## config.mk

```make
export PLATFORM = asap7
export DESIGN_NAME = program_mem
export DESIGN_NICKNAME = d
export VERILOG_FILES = /design/src/rtl/program_mem.sv
export SDC_FILE = /design/constraint.sdc
export NUM_CORES = 2
export LEC_CHECK = 0
export BUFFER_PORTS_ARGS = -buffer_cell BUFx4_ASAP7_75t_R
export CAP_MARGIN = 20
export CORE_UTILIZATION = 50
export CORNER = BC
export CTS_BUF_LIST = BUFx4_ASAP7_75t_R
export DETAILED_ROUTE_END_ITERATION = 7
export GPL_TIMING_DRIVEN = 1
export PLACE_DENSITY = 0.7
export SETUP_SLACK_MARGIN = 10.0
export SLEW_MARGIN = 30
export SYNTH_ARGS = -nofsm -noshare
export SYNTH_HDL_FRONTEND = slang
export SYNTH_SLANG_ARGS = --single-unit
```

## constraint.sdc

```tcl
# times in ps, capacitances in fF
create_clock -name clk -period 520 [get_ports clk]
set_clock_uncertainty 20 [all_clocks]
set_input_delay 104 -clock clk [delete_from_list [all_inputs] [get_ports clk]]
set_output_delay 104 -clock clk [all_outputs]
set_load 5 [all_outputs]
```

## src/rtl/program_mem.sv

```systemverilog
// Loadable shared instruction memory with round-robin fetch ports and a registered one-cycle read.
// Optional PROGRAM_MEM_RELOAD_EN lets load_start return the block from RUN to LOAD.
module program_mem #(
  parameter int DEPTH     = 64,
  parameter int NUM_PORTS = 2
) (
  input  logic                    clk,
  input  logic                    reset,
  input  logic                    load_valid,
  input  logic [7:0]              load_data,
  input  logic                    load_last,
  output logic                    load_ready,
  input  logic                    load_start,
  output logic                    busy,
  input  logic [NUM_PORTS-1:0]    rd_req,
  input  logic [NUM_PORTS*32-1:0] rd_addr,
  output logic [NUM_PORTS-1:0]    rd_ack,
  output logic [NUM_PORTS*32-1:0] rd_data,
  output logic [NUM_PORTS-1:0]    rd_err
);

  localparam int AW = (DEPTH > 1) ? $clog2(DEPTH) : 1;
  localparam int PW = $clog2(DEPTH + 1);
  localparam int RW = (NUM_PORTS > 1) ? $clog2(NUM_PORTS) : 1;

  typedef enum logic {
    ST_LOAD = 1'b0,
    ST_RUN  = 1'b1
  } state_t;

  state_t                    r_state;
  logic [PW-1:0]             r_wptr;
  logic [1:0]                r_lane;
  logic [23:0]               r_bytes;
  logic [RW-1:0]             r_rr;
  logic [NUM_PORTS-1:0]      r_rd_ack;
  logic [NUM_PORTS*32-1:0]   r_rd_data;
  logic [NUM_PORTS-1:0]      r_rd_err;
  logic [31:0]               r_mem [DEPTH];

  logic                      w_load_acc;
  logic                      w_word_done;
  logic [PW-1:0]             w_ptr_next;
  logic                      w_ptr_full;
  logic [31:0]               w_wdata;
  logic [NUM_PORTS-1:0]      w_elig;
  logic [NUM_PORTS-1:0]      w_grant;
  logic                      w_found;
  logic [RW-1:0]             w_gidx;
  logic [RW-1:0]             w_idx;
  logic [RW-1:0]             w_rr_next;
  logic [31:0]               w_gaddr;
  logic                      w_oor;
  logic [31:0]               w_rdata;
  logic                      w_unused;

  assign load_ready  = (r_state == ST_LOAD);
  assign busy        = (r_state == ST_LOAD);
  assign rd_ack      = r_rd_ack;
  assign rd_data     = r_rd_data;
  assign rd_err      = r_rd_err;

  assign w_load_acc  = load_valid & (r_state == ST_LOAD);
  assign w_word_done = w_load_acc & (load_last | (r_lane == 2'd3));
  assign w_ptr_next  = r_wptr + {{(PW-1){1'b0}}, 1'b1};
  assign w_ptr_full  = (w_ptr_next == PW'(DEPTH));
  assign w_unused    = ^{w_gaddr[1:0], load_start};

  // Assemble the little-endian word; lanes not yet filled read as zero.
  always_comb begin
    w_wdata = 32'h0000_0000;
    case (r_lane)
      2'd0:    w_wdata = {24'h00_0000, load_data};
      2'd1:    w_wdata = {16'h0000, load_data, r_bytes[7:0]};
      2'd2:    w_wdata = {8'h00, load_data, r_bytes[15:0]};
      default: w_wdata = {load_data, r_bytes};
    endcase
  end

  // Round-robin pick of the first eligible port at or after the pointer.
  always_comb begin
    w_found = 1'b0;
    w_gidx  = {RW{1'b0}};
    w_idx   = {RW{1'b0}};
    w_grant = {NUM_PORTS{1'b0}};
    w_elig  = rd_req & ~r_rd_ack;
    if (r_state == ST_RUN) begin
      for (int i = 0; i < NUM_PORTS; i++) begin
        w_idx = RW'((int'(r_rr) + i) % NUM_PORTS);
        if (!w_found && w_elig[w_idx]) begin
          w_found = 1'b1;
          w_gidx  = w_idx;
        end else begin
          w_gidx  = w_gidx;
        end
      end
      w_grant[w_gidx] = w_found;
    end else begin
      w_found = 1'b0;
    end
  end

  assign w_rr_next = (w_gidx == RW'(NUM_PORTS - 1)) ? {RW{1'b0}} : (w_gidx + RW'(1));
  assign w_gaddr   = rd_addr[32*w_gidx +: 32];
  assign w_oor     = (w_gaddr[31:2] >= 30'(DEPTH));
  assign w_rdata   = w_oor ? 32'h0000_0013 : r_mem[w_gaddr[AW+1:2]];

  // Word array has no reset so contents survive reset and reload.
  always_ff @(posedge clk) begin
    if (w_word_done && !reset) begin
      r_mem[r_wptr[AW-1:0]] <= w_wdata;
    end
  end

  // Load/run state machine plus registered read responses.
  always_ff @(posedge clk or posedge reset) begin
    if (reset) begin
      r_state   <= ST_LOAD;
      r_wptr    <= {PW{1'b0}};
      r_lane    <= 2'd0;
      r_bytes   <= 24'h00_0000;
      r_rr      <= {RW{1'b0}};
      r_rd_ack  <= {NUM_PORTS{1'b0}};
      r_rd_data <= {(NUM_PORTS*32){1'b0}};
      r_rd_err  <= {NUM_PORTS{1'b0}};
    end else begin
      r_rd_ack <= w_grant;
      if (w_found) begin
        r_rd_data[32*w_gidx +: 32] <= w_rdata;
        r_rd_err[w_gidx]           <= w_oor;
        r_rr                       <= w_rr_next;
      end
      case (r_state)
        ST_LOAD: begin
          if (w_word_done) begin
            r_wptr  <= w_ptr_next;
            r_lane  <= 2'd0;
            r_bytes <= 24'h00_0000;
            if (load_last || w_ptr_full) begin
              r_state <= ST_RUN;
            end
          end else if (w_load_acc) begin
            r_lane <= r_lane + 2'd1;
            case (r_lane)
              2'd0:    r_bytes[7:0]   <= load_data;
              2'd1:    r_bytes[15:8]  <= load_data;
              default: r_bytes[23:16] <= load_data;
            endcase
          end
        end
        ST_RUN: begin
`ifdef PROGRAM_MEM_RELOAD_EN
          if (load_start) begin
            r_state <= ST_LOAD;
            r_wptr  <= {PW{1'b0}};
            r_lane  <= 2'd0;
            r_bytes <= 24'h00_0000;
          end
`else
          r_state <= ST_RUN;
`endif
        end
        default: r_state <= ST_LOAD;
      endcase
    end
  end

endmodule

```

---- Word-level counts from Yosys, hierarchy flattened ----
Memory sizes are Yosys's and may differ from the RTL's.
Cells that the tools add are included.
word-level totals
  register bits after elaboration ......... 103
  RAM bits ................................ 2048
  bits of input ports ..................... 79
  output and inout bits ................... 70
  logic and storage cells ................. 90
  memories ................................ 1
memory list
  name   depth  width  rd ports  clocked after memory_dff  wr ports  line  RTL
  r_mem  64     32     1         0                         1         39    logic [31:0] r_mem [DEPTH];
cells by class
  $add $sub $neg .......................... 5
  order comparisons ....................... 7
  equality and inequality tests ........... 5
  shifts and indexed selects .............. 3
  multiplexer cells ....................... 35
  bitwise operators ....................... 7
  reduce and logical (&&, ||, !) cells .... 17
operators by type and width
  cell                                                                                  count
  32-bit one-hot mux with 3 select lines                                                1
  64-bit bitwise mux                                                                    1
  32-bit by 34-bit variable shift with 64-bit output, first input constant              1
  32-bit by 34-bit indexed part select with 64-bit output                               1
  64-bit by 7-bit indexed part select with 32-bit output                                1
  24-bit 2-to-1 mux                                                                     2
  6-bit negator with 34-bit output                                                      1
  32-bit 2-to-1 mux                                                                     1
  30-bit by 7-bit greater-or-equal comparator with 1-bit output, second input constant  1
  8-bit 2-to-1 mux                                                                      3
  1-bit 2-to-1 mux                                                                      20
  3-bit AND reduction                                                                   3
  1-bit by 2-bit < comparator with 1-bit output, second input constant                  4
  7-bit by 1-bit adder with 7-bit output, second input constant                         1
  7-bit equality test, second input constant                                            1
  2-bit 2-to-1 mux                                                                      3
  2-bit nonzero test                                                                    3
  2-bit AND                                                                             2
  2-bit equality test, second input constant                                            2
  1-bit logical AND                                                                     4
  2-bit AND reduction                                                                   2
  1-bit adder, second input constant                                                    2
  2-bit by 1-bit adder with 2-bit output, second input constant                         1
  1-bit AND                                                                             2
  other kinds (13)                                                                      16

---- Logic depth before layout (Yosys ltp) ----
  depth in word-level cells ............... 16
  depth in mapped cells ................... 13
  mapped depth without buffers ............ 9

---- Worst setup path after synthesis ----
OpenSTA, ideal clock, no wires.
  path type ............................... input port to flip-flop
  start point ............................. in reset
  end point ............................... mem r_mem[1][4]
  library setup time ...................... 15.1 ps
  arrival time ............................ 514.1 ps
  data required time ...................... 484.9 ps
  slack ................................... -29.1 ps
  stages .................................. 9
  buffers on the path ..................... 3
  cells stage by stage .................... INVx1 > AND3x1 > AND3x1 > BUFx3 > BUFx3 > NAND2x1 > BUFx2 > NAND2x1 > OA21x2
between the ends
  cells in the longest elaborated chain, start to end .. 4
RTL lines
  element                                 line  RTL
  from (decl)                             8     input logic reset,
  1-bit zero test (no source line)        --
  1-bit logical AND                       110   if (w_word_done && !reset) begin
  1-bit 2-to-1 mux                        110
  1-bit 2-to-1 mux (implied by the code)  111   r_mem[r_wptr[AW-1:0]] <= w_wdata;
  to (decl)                               39
Every way passes these cells.

---- Worst setup path after layout ----
  start point ............................. reg r_rd_ack[0], in the netlist rd_ack[0]
  end point ............................... reg r_rd_data[63], in the netlist rd_data[63]
between the ends
  cells in the longest elaborated chain, start to end .. 16
  elaborated cells on any way between the ends .. 25
  those cells by class .................... 1 x add/sub; 1 x order compare; 3 x shift; 15 x mux; 2 x bitwise; 2 x reduce/logical; 1 x memory
RTL lines
  element                                                                                                   line  RTL
  from (decl)                                                                                               36    logic [NUM_PORTS-1:0] r_rd_ack;
  from (signal assigned)                                                                                    123   r_rd_ack <= {NUM_PORTS{1'b0}};
  from (signal assigned)                                                                                    127   r_rd_ack <= w_grant;
  2-bit NOT *                                                                                               86    w_elig = rd_req & ~r_rd_ack;
  2-bit AND *                                                                                               86
  1-bit 2-to-1 mux (implied by the code) (2 in series)                                                      90    if (!w_found && w_elig[w_idx]) begin
  1-bit 2-to-1 mux                                                                                          90
  1-bit 2-to-1 mux                                                                                          87    if (r_state == ST_RUN) begin
  1-bit zero test                                                                                           90
  1-bit logical AND                                                                                         90
  1-bit 2-to-1 mux                                                                                          90
  1-bit 2-to-1 mux (2 in series)                                                                            87
  64-bit by 7-bit indexed part select with 32-bit output                                                    104   assign w_gaddr = rd_addr[32*w_gidx +: 32];
  30-bit by 7-bit greater-or-equal comparator with 1-bit output or memory read 64 x 32 bit (tied branches)  --
  32-bit 2-to-1 mux                                                                                         106   assign w_rdata = w_oor ? 32'h0000_0013 : r_mem[w_gaddr[AW+1:2]];
  32-bit by 34-bit indexed part select with 64-bit output                                                   129   r_rd_data[32*w_gidx +: 32] <= w_rdata;
  64-bit bitwise mux                                                                                        129
  to (signal assigned)                                                                                      124   r_rd_data <= {(NUM_PORTS*32){1'b0}};
  to (signal, indexed assignment)                                                                           129
  to (decl)                                                                                                 37    logic [NUM_PORTS*32-1:0] r_rd_data;
Mark *: on every way between the ends. The rest lies on a longest branch, timed or not. The select of a mux whose other input is x is not followed.
A chain may end at the register's enable or synchronous reset.

==> metrics <==
CTS tree=built; multi-input combinational cell area=731.0 sq um; post-synthesis cell area=between 1000 and 1500 sq um; Final ANT Viol Nets=0; Main synth FF type=DFFHQNx1; Port-buffer cells=143; Lkg Pwr=1019 nW; critical path buffer and inverter count=2; total global routing overflow=0; Die Wd=about 56 microns; unrepaired setup endpoints after global routing=false; Iter 0 DRT Violations=between 2000 and 3000; critical register-to-register path startpoint=rd_ack[0]; initial core utilization=between 50% and 60%; Pre-Repair DR Iteration Count=5; clock latency on the worst-skew pair=between 100 and 150 ps; wire per inst=between 3 and 4 microns; critical path class=reg -> reg; I/O pin count=149; first-pass GRT wire length=about 56 mm; number of CTS-inserted buffers=~370; sequential area share after synthesis=43.39%; vias per cell=9.182; Slew Limit Fails=0; Worst-path clk slew=14 ps; Startpoint Class=flop; post-layout util=about half; R2R depth=10; M3 WL=18.59 mm; Core Region=2922 sq um; type of element capturing the critical path=flop; Req. time, crit path=between 600 and 700 ps; hold path endpoint=r_rr; Final TNS setup=0 ps; delay-heaviest family, CP=compound AO/OA/AOI/OAI gates; CTS Sinks=2151; worst hold stages=4; Worst-Margin Slew=between 200 and 250 ps; r2r endpoint=rd_data[63]; highest metal used=M6; Worst path slowest cell=DFFASRHQNx1; Fmax achieved=about 2100 MHz; Worst EP arrival=563 ps; Hold Startpoint=rd_req[1]; number of nets in the layout=10961; DIE AREA=approximately 3200 sq um; n_diodes=0; run status=completed; wire length on M4=5.667 mm; CP Cell Sequence=AND3x2, OR4x2, BUFx6f, BUFx24, AND3x1, OA33x2, OA211x2, OA33x2, OA221x2, OAI22x1; clock root cell=BUFx4; fillers=around 14000; CP dominant cell by count=OA33x2; Async SR Flop Fraction=4.788%; Syn Area/Cell=0.1324 sq um; period utilization=between 90% and 100%; Mapped Cells=approximately 11000; CTS max path bufs=4; drt drc=0; largest net degree at the start of global routing=between 70 and 80; Hold Crit Class=in -> reg; Die Y-Extent=56.16 microns; crit-path max FO=between 50 and 60; row cnt=200; Synth Register Bits=2151; maximum vdd ir drop=about 0.0032 V; total track usage=14.16%; Final HPWL DP=24.65 mm; max cap viols=0; post-CTS setup buffer count=0; vias=107618; final WL=39.11 mm; library cells used by synthesis=45; Rel. slew slack=a little under a third; WL M2=13.66 mm; flop2flop setup slack=40 ps; Resized Gates After CTS=0; Sequential Area=636.2 sq um; CTS H-tree depth=5; Cell Pwr Density=9275 nW/um^2; vias in the first global route=93061; crit path time final=between 400 and 500 ps; YS warnings=1; CP max stage delay=68 ps; # setup viols final=0; global placer's final weighted congestion=0.5955; CTS Hold Buffers Added=24; Final Hold Violating Endpoints=0; layout cell share with drive strength beyond 1=30.76%; Synth-to-Final Area Change=3.461%
## cells in the mapped netlist, types with 46 or more instances
cell type / count / area share (%)
OR4x1: 46 / 0.32
OA21x2: 1464 / 10
OAI22x1: 74 / 0.74
NOR2x1: 1017 / 6.1
AO32x1: 123 / 0.98
BUFx2: 1184 / 5.9
AO21x1: 1683 / 10
OA211x2: 281 / 2.2
DFFASRHQNx1: 103 / 2.7
AND2x2: 204 / 1.2
AND3x1: 616 / 3.7
AOI21x1: 65 / 0.52
OR2x2: 52 / 0.31
INVx1: 205 / 0.61
DFFHQNx1: 2048 / 41
NAND2x1: 1115 / 6.7
OR3x1: 216 / 1.3
OA33x2: 104 / 1.0
AOI211x1: 46 / 0.55
AO221x1: 177 / 1.8
## cell usage in the layout (no fill, tap or decap), types with 10 or more instances in the layout
cell type,count
NAND2x1,1114
AOI211x1,46
AND3x1,616
OR3x1,216
OR5x1,10
AOI21x1,65
INVx2,57
BUFx4,668
TIEHIx1,103
OAI21x1,30
NOR2x1,1017
BUFx6f,133
OA211x2,281
OA22x2,40
AO33x2,33
AO32x1,123
INVx1,207
OA33x2,104
DFFASRHQNx1,103
OAI22x1,74
AO221x1,176
AOI221x1,11
OR2x2,52
OA221x2,27
BUFx2,24
BUFx3,258
OA21x2,1464
OR4x1,43
AO21x1,1682
AND2x2,202
DFFHQNx1,2048
## final cells by class
type	instances	area share, %
multi-input combinational	7491	48.18
timing repair buffer	561	3.914
inverter	207	0.5997
clock buffer	525	3.532
tie	103	0.2969
sequential	2151	41.94
clock inverter	80	0.3815
tap	602	1.157
## cell families after synthesis
group / share of synthesized area [%]
compound gates: 30.01
other cells: 0.002983
xor+xnor: 0.06562
simple gates: 19.75
flops: 43.39
buf+inv: 6.784
## routing by layer
layer	up-vias	GRT usage [%]
M1	38293	-
M7	-	0
M5	10	2.982
M2	59666	33.26
M4	875	4.610
M3	8774	28.44
M6	0	0
## sequential cells by signal (all words and copies together), names as in the netlist
signal,flops
rd_ack,2
r_wptr,7
r_bytes,24
rd_data,64
r_mem,2048
rd_err,2
r_lane,2
r_rr,1
r_state,1
## report_power, final
part | switching, W | internal, W
registers | 0.0000554 | 0.00622
logic | 0.00192 | 0.00108
clock network | 0.00237 | 0.00244
total | 0.00434 | 0.00973
## through the flow
stage	setup WS (ps)	area [sq um]	hold WS (ps)	power [W]	cells
after floorplan	92.30	1471	17.31	0.008831	11181
after global placement	26.66	1455	18.88	0.009404	11089
after detailed placement	33.85	1455	18.81	0.009414	11089
after CTS	63.21	1517	0.3243	0.01400	11718
after global routing	50.09	1517	4.337	0.01435	11720
final	40.02	1517	18.64	0.01407	11720
## tightest hold or removal path, stage by stage
cell and delay, ps:
BUFx4 16, AND2x2 24, AO21x1 18, OAI21x1 6
## how the worst max path moves through the flow
stage | startpoint | endpoint | slack [ps] | cells past startpoint
after floorplan | reset | r_mem[1][4] | 92 | 9
after CTS | r_state | rd_data[63] | 63 | 9
after detailed placement | rd_req[1] | rd_data[63] | 34 | 11
after global routing | rd_ack[0] | rd_data[56] | 50 | 9
final | rd_ack[0] | rd_data[63] | 40 | 10
after global placement | rd_req[1] | rd_data[56] | 27 | 10
Note: power is estimated with default switching activity, not from simulation.
